## src/rtl/mvf_block_scheduler.sv

```systemverilog
// Raster-order block scheduler for the motion-vector-field path: requests one block at a time and writes each returned vector to the MVF store.
// Optional MVF_TIMEOUT_EN: bounds the wait for a vector and substitutes a zero vector on expiry.
module mvf_block_scheduler #(
    parameter int DIM_W   = 8,
    parameter int MV_W    = 8,
    parameter int TIMEOUT = 255
) (
    input  logic                 CLK,
    input  logic                 reset,
    input  logic                 enable,
    input  logic                 start,
    input  logic [DIM_W-1:0]     height,
    input  logic [DIM_W-1:0]     width,
    input  logic                 Vector_sig,
    input  logic [MV_W-1:0]      mv_x,
    input  logic [MV_W-1:0]      mv_y,
    input  logic                 wr_ready,
    output logic                 Nxt_block_sig,
    output logic [DIM_W-1:0]     addr_x,
    output logic [DIM_W-1:0]     addr_y,
    output logic                 mvf_wr_en,
    output logic [2*DIM_W-1:0]   mvf_wr_addr,
    output logic [2*MV_W-1:0]    mvf_wr_data,
    output logic                 busy,
    output logic                 MVF_complete_sig,
    output logic                 timeout_flag
);

    typedef enum logic [2:0] {IDLE, REQ, WAIT_MV, WRITE, DONE} state_t;

    state_t               state_q, state_d;
    logic [DIM_W-1:0]     height_q, height_d;
    logic [DIM_W-1:0]     width_q, width_d;
    logic [DIM_W-1:0]     addr_x_q, addr_x_d;
    logic [DIM_W-1:0]     addr_y_q, addr_y_d;
    logic [2*DIM_W-1:0]   wr_addr_q, wr_addr_d;
    logic [2*MV_W-1:0]    mv_q, mv_d;
    logic                 timeout_q, timeout_d;
    logic                 mv_timeout;
    logic                 last_col;
    logic                 last_blk;

`ifdef MVF_TIMEOUT_EN
    localparam int CNT_W = $clog2(TIMEOUT + 1);

    logic [CNT_W-1:0] cnt_q, cnt_d;
    logic             cnt_hit;

    // Counter value after this cycle's increment; expiry lands the FSM in WRITE TIMEOUT+1 cycles after REQ.
    always_comb begin
        cnt_d   = cnt_q;
        cnt_hit = 1'b0;
        if (enable) begin
            if (state_q == REQ) begin
                cnt_d = '0;
            end else if (state_q == WAIT_MV) begin
                cnt_d   = cnt_q + CNT_W'(1);
                cnt_hit = (cnt_d == CNT_W'(TIMEOUT));
            end
        end
    end

    always_ff @(posedge CLK or posedge reset) begin
        if (reset) begin
            cnt_q <= '0;
        end else begin
            cnt_q <= cnt_d;
        end
    end

    assign mv_timeout = cnt_hit & ~Vector_sig;
`else
    assign mv_timeout = 1'b0;
`endif

    assign last_col = (addr_x_q == width_q - DIM_W'(1));
    assign last_blk = last_col && (addr_y_q == height_q - DIM_W'(1));

    always_comb begin
        state_d   = state_q;
        height_d  = height_q;
        width_d   = width_q;
        addr_x_d  = addr_x_q;
        addr_y_d  = addr_y_q;
        wr_addr_d = wr_addr_q;
        mv_d      = mv_q;
        timeout_d = timeout_q;
        if (enable) begin
            case (state_q)
                IDLE, DONE: begin
                    if (start) begin
                        height_d  = height;
                        width_d   = width;
                        addr_x_d  = '0;
                        addr_y_d  = '0;
                        wr_addr_d = '0;
                        timeout_d = 1'b0;
                        state_d   = (height == '0 || width == '0) ? DONE : REQ;
                    end
                end
                REQ: state_d = WAIT_MV;
                WAIT_MV: begin
                    if (Vector_sig) begin
                        mv_d    = {mv_y, mv_x};
                        state_d = WRITE;
                    end else if (mv_timeout) begin
                        mv_d      = '0;
                        timeout_d = 1'b1;
                        state_d   = WRITE;
                    end
                end
                WRITE: begin
                    if (wr_ready) begin
                        // Linear index tracks raster order, so a running count replaces y*width+x.
                        wr_addr_d = wr_addr_q + (2*DIM_W)'(1);
                        if (last_col) begin
                            addr_x_d = '0;
                            addr_y_d = addr_y_q + DIM_W'(1);
                        end else begin
                            addr_x_d = addr_x_q + DIM_W'(1);
                        end
                        state_d = last_blk ? DONE : REQ;
                    end
                end
                default: state_d = IDLE;
            endcase
        end
    end

    always_ff @(posedge CLK or posedge reset) begin
        if (reset) begin
            state_q   <= IDLE;
            height_q  <= '0;
            width_q   <= '0;
            addr_x_q  <= '0;
            addr_y_q  <= '0;
            wr_addr_q <= '0;
            mv_q      <= '0;
            timeout_q <= 1'b0;
        end else begin
            state_q   <= state_d;
            height_q  <= height_d;
            width_q   <= width_d;
            addr_x_q  <= addr_x_d;
            addr_y_q  <= addr_y_d;
            wr_addr_q <= wr_addr_d;
            mv_q      <= mv_d;
            timeout_q <= timeout_d;
        end
    end

    assign Nxt_block_sig    = enable && (state_q == REQ);
    assign mvf_wr_en        = (state_q == WRITE);
    assign busy             = (state_q == REQ) || (state_q == WAIT_MV) || (state_q == WRITE);
    assign MVF_complete_sig = (state_q == DONE);
    assign addr_x           = addr_x_q;
    assign addr_y           = addr_y_q;
    assign mvf_wr_addr      = wr_addr_q;
    assign mvf_wr_data      = mv_q;
    assign timeout_flag     = timeout_q;

endmodule

```

## config.mk

```make
export PLATFORM = asap7
export DESIGN_NAME = mvf_block_scheduler
export DESIGN_NICKNAME = d
export VERILOG_FILES = /design/src/rtl/mvf_block_scheduler.sv
export SDC_FILE = /design/constraint.sdc
export NUM_CORES = 1
export LEC_CHECK = 0
export ABC_AREA = 1
export BUFFER_PORTS_ARGS = -buffer_cell BUFx3_ASAP7_75t_R
export CORE_MARGIN = 1.5
export CORE_UTILIZATION = 30
export CORNER = TC
export DETAILED_ROUTE_END_ITERATION = 8
export PLACE_DENSITY_LB_ADDON = 0.08
export SLEW_MARGIN = 20
export SYNTH_ARGS = -nofsm -noshare
export SYNTH_HDL_FRONTEND = slang
export SYNTH_SLANG_ARGS = --single-unit
```

## constraint.sdc

```tcl
# times in ps, capacitances in fF
create_clock -name CLK -period 855 [get_ports CLK]
set_clock_uncertainty 20 [all_clocks]
set_input_delay 256.5 -clock CLK [delete_from_list [all_inputs] [get_ports CLK]]
set_output_delay 256.5 -clock CLK [all_outputs]
set_load 10 [all_outputs]
```

==> reports/results.tsv, run 1 <==
stage	metric	value	unit
critical_path	rr_worst_depth	8	
timing	period_share	0.722	
timing	final-setup-viol-count	0	
critical_path	cp_data_arrival_time	341	ps
route	drt-initial-drc-count	51	
power	ir_drop	1.43	mV
synthesis	async_flop_share	1.00	
synthesis	avgSynthCellArea	0.133	um2
clocking	cts_buffer_depth	2	
timing	slew_viol_final	0	
synthesis	netlist_instances	492	
timing	finalHoldViolCount	0	
synthesis	synthAdderAreaFrac	0	
route	vias_per_cell	5.96	
synthesis	seq_area_frac_synth	0.388	
clocking	root_buffer	BUFx4	
cells_and_area	multi_input_area	34.4	um2
critical_path	r2r_end	addr_y[2]	
worst_hold_path	min_to	mvf_wr_addr[10]	
clocking	clk-insertion-delay-late	64	ps
critical_path	criticalPathCategory	register to output port	
route	antenna_left	0	
clocking	ctsHoldBuffers	0	
die	die_x	17.8	um
outcome	status	completed	
cells_and_area	finalNetCount	681	
global_route	grt_pass1_wl	2270	um
global_route	gr-total-overflow	0	
timing	rsz0062_at_grt	no	
die	core	215	um2
route	dr_total_vias	4505	
clocking	clk_pin_slew	25	ps
synthesis	synth_top_area_frac	0.388	
job	cap_viol_max_count	0	
place	portBuffers	89	
route	drt-total-wl	1440	um
global_route	grt_max_degree	68	
synthesis	synthSimpleGateAreaFrac	0.301	
die	initial_utilization	0.305	
critical_path	end_kind	output port	
synthesis	synth-compound-area-share	0.156	
power	p_per_area	7290	mW/mm2
cells_and_area	diodes	0	
clocking	tritoncts	done	
cells_and_area	syn_to_final_growth	21.5	%
critical_path	start_kind	register	
power	power.leakage	57.2	nW
timing	fin_ws	237	ps
synthesis	synth-seq-cells	67	
critical_path	worst_ep_required_time	579	ps
synthesis	synth_area	65.5	um2
synthesis	synth-xor-area-share	0.0691	
synthesis	yosys_warnings	1	
synthesis	synth_comb_area_leader	simple AND/OR/NAND/NOR gates	
worst_hold_path	hp-class	register to register	
clocking	cts_buffers	9	
worst_hold_path	hp-start	mvf_wr_addr[10]	
synthesis	synth_area_leaders	DFFASRHQNx1 (39%), NOR2x1 (11%), AO21x1 (6.0%)	
clocking	cts_resized	0	
clocking	clock-sinks	67	
timing	period_needed	618	ps
place	dp_hpwl	1110	um
route	drc	0	
timing	relSlewSlack	0.308	
route	wl_per_cell	1.90	um
worst_hold_path	whs_path_depth	1	
cells_and_area	layout-drive-gt1-share	0.284	
cells_and_area	fillers	1160	
die	rows	54	
die	die_area	316	um2
timing	worst_pin_slew	221	ps
synthesis	synth_cell_type_count	34	
place	routabilityCongestion	0.530	
critical_path	worstPathMaxFanout	11	
clocking	cts_setup_buffers	0	
global_route	track_usage	0.0558	
critical_path	setup.worst_path.start	state_q[2]	
place	detailedPlace.worstSlack	237	ps
cells_and_area	seq_area	25.4	um2
die	die_h	17.8	um
synthesis	synth_ff_type	DFFASRHQNx1	
critical_path	r2r_slack	334	ps
synthesis	synth_top_area_cell	DFFASRHQNx1	
timing	whs	43.3	ps
global_route	grt_pass1_vias	4279	
critical_path	r2r-start	state_q[2]	
clocking	h-tree-depth	3	
die	io_pins	91	
timing	setup-tns-final	0	ps
route	first_pass_iters	3	
timing	fmax	1620	MHz
==> cells by family (layout without fill, tap and decap cells) <==
group,after synthesis,count (layout)
xor+xnor,28,28
other cells,2,68
compound gates,97,97
flops,67,67
buf+inv,101,191
simple gates,197,197
==> per-stage QoR <==
| stage | area [um2] | util | power [mW] | instances |
|---|---|---|---|---|
| floorplan | 68.3 | - | 0.466 | 558 |
| global placement | 77.8 | 0.362 | 0.516 | 740 |
| detailed placement | 77.8 | 0.362 | 0.517 | 740 |
| CTS | 79.5 | 0.370 | 0.586 | 756 |
| global route | 79.5 | 0.370 | 0.603 | 756 |
| finish | 79.5 | 0.370 | 0.579 | 756 |
==> cell usage in the layout (no fill, tap or decap), drive strengths merged, types with 8 or more instances in the layout <==
| master | count |
|---|---|
| XOR2 | 26 |
| OAI21 | 20 |
| AO21 | 45 |
| AND2 | 9 |
| DFFASRHQN | 67 |
| NOR3 | 8 |
| NAND2 | 63 |
| INV | 87 |
| BUF | 104 |
| AND3 | 16 |
| NOR2 | 82 |
| AOI21 | 17 |
| TIEHI | 67 |
==> sequential cells by signal, indices dropped and copies added (netlist names) <==
| name | flops |
|---|---|
| mvf_wr_data | 16 |
| width_q | 8 |
| height_q | 8 |
| state_q | 3 |
| mvf_wr_addr | 16 |
| addr_x | 8 |
| addr_y | 8 |
==> cell type report <==
| class | count | share of cell area |
|---|---|---|
| multi-input combinational | 322 | 0.433 |
| sequential | 67 | 0.319 |
| timing repair buffer | 93 | 0.102 |
| inverter | 82 | 0.0471 |
| tap | 108 | 0.0396 |
| tie | 68 | 0.0374 |
| clock buffer | 11 | 0.0163 |
| clock inverter | 5 | 0.00532 |
==> worst max-delay path by stage <==
stage | slack (ps) | end | cells after the start
after floorplan | 270 | Nxt_block_sig | 2
after global placement | 242 | addr_y[7] | 8
after detailed placement | 237 | addr_y[2] | 8
after CTS | 232 | mvf_wr_en | 4
after global routing | 217 | mvf_wr_en | 4
final | 237 | mvf_wr_en | 4
==> synthesized netlist by cell type (5+ instances only) <==
library cell   n
XOR2x2        24
INVx1         74
NOR2x1        80
DFFASRHQNx1   67
NAND3x1        5
OAI21x1       20
AND2x2         9
NAND2x1       42
NOR3x1         8
AOI21x1       17
AND3x1        16
BUFx2         12
OAI22x1        5
AO21x1        45
NAND2x2       21
OA21x2         6
INVx2          7
OR4x1          6
==> critical path, cell delays in order, from the launching register on <==
cell and delay [ps]:
DFFASRHQNx1 68, INVx1 24, OR3x1 79, INVx2 56, BUFx3 45
==> power breakdown <==
group / internal [mW] / leakage (nW) / switching, mW / total, mW
Clock: 0.0305 / 2.11 / 0.0379 / 0.0684
Combinational: 0.128 / 44.4 / 0.219 / 0.347
Sequential: 0.124 / 10.7 / 0.0398 / 0.164
Total: 0.282 / 57.2 / 0.297 / 0.579
==> per-layer routing <==
layer	track usage	up-vias	routed length, um	part of all wire
M7	0	-	0	0
M6	0	0	0	0
M5	0.0175	0	50	0.035
M4	0.0275	53	136	0.094
M3	0.0989	206	638	0.44
M2	0.132	2479	615	0.43
M1	-	1767	-	-
Power figures use the tool's default switching activity.
==> run 2, diff against run 1 <==
- clock period: 855 -> 618 ps (I/O delays scaled with it)
==> reports/results.tsv, run 2 (synthesis gave the netlist of run 1 again) <==
stage	metric	value	unit	change
power	ir_drop	1.93	mV	+35%
critical_path	slowest_delay	74	ps	-5 ps
clocking	cts_resized	0		unchanged
global_route	grt_pass1_wl	2290	um	+0.88%
die	die_x	17.8	um	unchanged
critical_path	cp_num_buf_inv	3		unchanged
clocking	clk_pin_slew	21	ps	-3 ps
global_route	gr-total-overflow	0		unchanged
place	routabilityCongestion	0.534		+0.91%
critical_path	start_kind	register		
route	first_pass_iters	2		-1
clocking	tritoncts	done		
critical_path	criticalPathCategory	register to output port		
die	initial_utilization	0.305		unchanged
clocking	root_buffer	BUFx4		
route	drt-m2-wl	620	um	+0.81%
clocking	ctsHoldBuffers	0		unchanged
route	wl_per_cell	1.88	um	-1.2%
cells_and_area	layout-drive-gt1-share	0.285		+0.00110
die	die_area	316	um2	unchanged
timing	period_needed	526	ps	
worst_hold_path	hp-class	register to register		
die	rows	54		unchanged
timing	slew_viol_final	0		unchanged
route	drc	0		unchanged
global_route	track_usage	0.0563		+0.000475
cells_and_area	syn_to_final_growth	21.6	%	about the same
cells_and_area	final_common_cell	BUFx3		
place	dp_hpwl	1110	um	-0.41%
place	portBuffers	89		unchanged
clocking	cts_buffers	9		unchanged
job	cap_viol_max_count	0		unchanged
clocking	clk-insertion-delay-late	64	ps	about the same
critical_path	path_cells	INVx1 > OR3x1 > INVx2 > BUFx3		
critical_path	cp_slowest_cell	OR3x1		
clocking	h-tree-depth	3		unchanged
route	drt-initial-drc-count	103		+100%
critical_path	cp_data_arrival_time	321	ps	-20 ps
global_route	grt_pass1_vias	4398		+2.8%
timing	rsz0062_at_grt	no		
clocking	clock-sinks	67		unchanged
route	vias_per_cell	5.96		about the same
critical_path	cp_top_family	buffers and inverters		
route	antenna_left	0		unchanged
outcome	status	completed		
critical_path	worst_ep_required_time	413	ps	-166 ps
power	p_per_area	10000	mW/mm2	+38%
route	dr_total_vias	4511		+0.13%
clocking	cts_setup_buffers	0		unchanged
die	io_pins	91		unchanged
cells_and_area	final_cell_mix	BUFx3 (93), NOR2x1 (80), INVx1 (73)		
die	core	215	um2	unchanged
power	power.leakage	57.3	nW	+0.14%
timing	fmax	1900	MHz	
cells_and_area	fillers	1147		-1.1%
route	m3_wirelength	639	um	+0.16%
cells_and_area	finalNetCount	682		+0.15%
die	die_h	17.8	um	unchanged
timing	setup-tns-final	0	ps	unchanged
route	drt-total-wl	1430	um	-1.0%
clocking	cts_buffer_depth	2		unchanged
route	route.m4.wl	107	um	-21%
cells_and_area	final_util	0.370		about the same
critical_path	worstPathMaxFanout	11		unchanged
timing	worst_pin_slew	194	ps	-27.9 ps
cells_and_area	diodes	0		unchanged
global_route	grt_max_degree	41		-40%
timing	period_share	0.851		
timing	finalHoldViolCount	0		unchanged
timing	relSlewSlack	0.395		+0.0871
timing	final-setup-viol-count	0		unchanged
critical_path	end_kind	output port		
==> run 2: cell types whose count changed in the layout (fill, tap and decap cells not counted) <==
cell	previous run	this run
INVx3	2	4
BUFx2	0	1
BUFx10	1	0
INVx4	3	1
BUFx6f	0	1
INVx5	1	0
BUFx8	1	2
==> run 2: report_power, final <==
part | switching, mW | total (mW) | internal [mW]
Combinational | 0.304 | 0.482 | 0.177
Clock | 0.0491 | 0.0902 | 0.0411
Sequential | 0.0547 | 0.226 | 0.172
Total | 0.408 | 0.798 | 0.390
==> run 2: area by class of cell <==
| cell class | count | area [um2] | area share |
|---|---|---|---|
| Sequential cell | 67 | 25.4 | 0.319 |
| Timing Repair Buffer | 94 | 8.28 | 0.104 |
| Inverter | 82 | 3.75 | 0.0471 |
| Tie cell | 68 | 2.97 | 0.0374 |
| Multi-Input combinational cell | 322 | 34.4 | 0.432 |
| Clock buffer | 12 | 1.34 | 0.0169 |
| Tap cell | 108 | 3.15 | 0.0396 |
| Clock inverter | 4 | 0.292 | 0.00366 |
==> run 2: per-layer routing <==
| metal | track usage | share of wire |
|---|---|---|
| M7 | 0 | 0 |
| M6 | 0 | 0 |
| M5 | 0.0219 | 0.040 |
| M4 | 0.0226 | 0.075 |
| M3 | 0.101 | 0.45 |
| M2 | 0.133 | 0.44 |
==> run 2: path summary, 6_finish.rpt <==
| path | cells past startpoint | from | slack [ps] | to |
|---|---|---|---|---|
| setup / recovery | 4 | state_q[2] | 92 | mvf_wr_en |
| hold / removal | 1 | mvf_wr_addr[10] | 43 | mvf_wr_addr[10] |
| setup reg to reg | 10 | width_q[1] | 176 | addr_y[1] |
| hold reg to reg | 1 | mvf_wr_addr[10] | 43 | mvf_wr_addr[10] |
| max in group asynchronous | 3 | reset | 355 | mvf_wr_data[3] |
| min in group asynchronous | 2 | reset | 124 | mvf_wr_addr[5] |
==> run 2: stage by stage <==
stage	std cells	setup WS, ps	instance area (um2)	hold slack [ps]	power, mW
floorplan	558	175	68.3	40.4	0.644
global placement	741	156	77.9	43.1	0.714
detailed placement	741	155	77.9	44.2	0.716
CTS	757	84.0	79.6	43.5	0.807
global route	757	69.9	79.6	44.0	0.833
finish	757	91.8	79.6	43.4	0.798
==> run 3, diff against run 2 <==
- CTS_BUF_LIST: not set -> BUFx16f_ASAP7_75t_R
==> reports/results.tsv, run 3 (synthesis gave the netlist of run 1 again) <==
stage	metric	value	unit	change
outcome	status	completed		
clocking	clk_pin_slew	10	ps	-11 ps
critical_path	start_kind	register		
global_route	grt_max_degree	41		unchanged
route	vias_per_cell	5.96		about the same
timing	period_needed	507	ps	-18.8 ps
timing	fmax	1970	MHz	+3.7%
place	dp_hpwl	1110	um	unchanged
job	cap_viol_max_count	0		unchanged
cells_and_area	finalNetCount	682		unchanged
clocking	tritoncts	done		
clocking	cts_setup_buffers	0		unchanged
timing	worst_pin_slew	192	ps	-1.34 ps
global_route	grt_pass1_wl	2310	um	+0.74%
clocking	clk-insertion-delay-late	48	ps	-16 ps
critical_path	worst_ep_required_time	413	ps	about the same
cells_and_area	final_cell_mix	BUFx3 (93), NOR2x1 (80), INVx1 (74)		
critical_path	slowest_delay	74	ps	about the same
power	ir_drop	2.73	mV	+42%
die	die_h	17.8	um	unchanged
die	io_pins	91		unchanged
critical_path	cp_data_arrival_time	302	ps	-19 ps
timing	rsz0062_at_grt	no		
cells_and_area	diodes	0		unchanged
route	drc	0		unchanged
timing	whs	43.8	ps	+0.394 ps
critical_path	end_kind	output port		
place	portBuffers	89		unchanged
timing	final-setup-viol-count	0		unchanged
route	dr_total_vias	4513		+0.044%
cells_and_area	syn_to_final_growth	24.2	%	
worst_hold_path	hp-class	register to register		
cells_and_area	layout-drive-gt1-share	0.284		-0.00154
critical_path	path_cells	INVx1 > OR3x1 > INVx2 > BUFx3		
route	first_pass_iters	3		+1
worst_hold_path	hp-start	mvf_wr_addr[10]		
cells_and_area	final_common_cell	BUFx3		
power	power.leakage	60.4	nW	+5.4%
global_route	grt_pass1_vias	4416		+0.41%
route	drt-initial-drc-count	104		+0.97%
die	core	215	um2	unchanged
global_route	gr-total-overflow	0		unchanged
die	die_area	316	um2	unchanged
route	wl_per_cell	1.90	um	+0.84%
power	p_per_area	10800	mW/mm2	+7.3%
clocking	h-tree-depth	3		unchanged
critical_path	criticalPathCategory	register to output port		
clocking	cts_buffers	9		unchanged
critical_path	cp_top_family	buffers and inverters		
critical_path	r2r-start	width_q[1]		
timing	slew_viol_final	0		unchanged
clocking	ctsHoldBuffers	0		unchanged
clocking	cts_buffer_depth	2		unchanged
die	rows	54		unchanged
place	routabilityCongestion	0.534		unchanged
timing	setup-tns-final	0	ps	unchanged
global_route	track_usage	0.0568		+0.000558
timing	period_share	0.821		-0.0304
clocking	cts_resized	0		unchanged
critical_path	worstPathMaxFanout	11		unchanged
clocking	root_buffer	BUFx16f		
timing	relSlewSlack	0.399		+0.00418
route	drt-total-wl	1440	um	+0.84%
die	initial_utilization	0.305		unchanged
clocking	clock-sinks	67		unchanged
timing	finalHoldViolCount	0		unchanged
critical_path	setup.worst_path.start	state_q[2]		
critical_path	cp_num_buf_inv	3		unchanged
critical_path	cp_slowest_cell	OR3x1		
route	antenna_left	0		unchanged
die	die_x	17.8	um	unchanged
## run 3: power by group
part	switching (mW)	internal, mW	leakage [nW]
Clock	0.0618	0.103	5.04
Sequential	0.0547	0.173	10.7
Combinational	0.305	0.177	44.6
Total	0.421	0.454	60.4
## run 3: area by class of cell
class / count / area (um2)
timing repair buffer: 94 / 8.28
tie: 68 / 2.97
multi-input combinational: 322 / 34.4
tap: 108 / 3.15
clock inverter: 7 / 0.452
inverter: 82 / 3.75
clock buffer: 9 / 2.89
sequential: 67 / 25.4
fill: 1145 / 134
## run 3: path summary, 6_finish.rpt
check | cells after the start | slack (ps) | end
hold / removal | 1 | 44 | mvf_wr_addr[10]
hold reg to reg | 1 | 44 | mvf_wr_addr[10]
min in group asynchronous | 2 | 143 | mvf_wr_data[15]
setup reg to reg | 10 | 177 | addr_y[1]
max in group asynchronous | 3 | 335 | width_q[0]
setup / recovery | 4 | 111 | mvf_wr_en
## run 3: through the flow
step / area [um2] / util / total power [mW] / setup WS (ps) / cells
after floorplan: 68.3 / - / 0.644 / 175 / 558
after global placement: 77.9 / 0.363 / 0.714 / 156 / 741
after detailed placement: 77.9 / 0.363 / 0.716 / 155 / 741
after CTS: 81.3 / 0.378 / 0.883 / 103 / 757
after global routing: 81.3 / 0.378 / 0.909 / 92.6 / 757
final: 81.3 / 0.378 / 0.875 / 111 / 757
## run 3: per-layer routing
metal  global-route usage  vias up  routed length, um
M1                      -     1767                  -
M2                  0.133     2520                629
M3                  0.102      162                643
M4                 0.0222       64                102
M5                 0.0238        0                 62
M6                      0        0                  0
M7                      0        -                  0
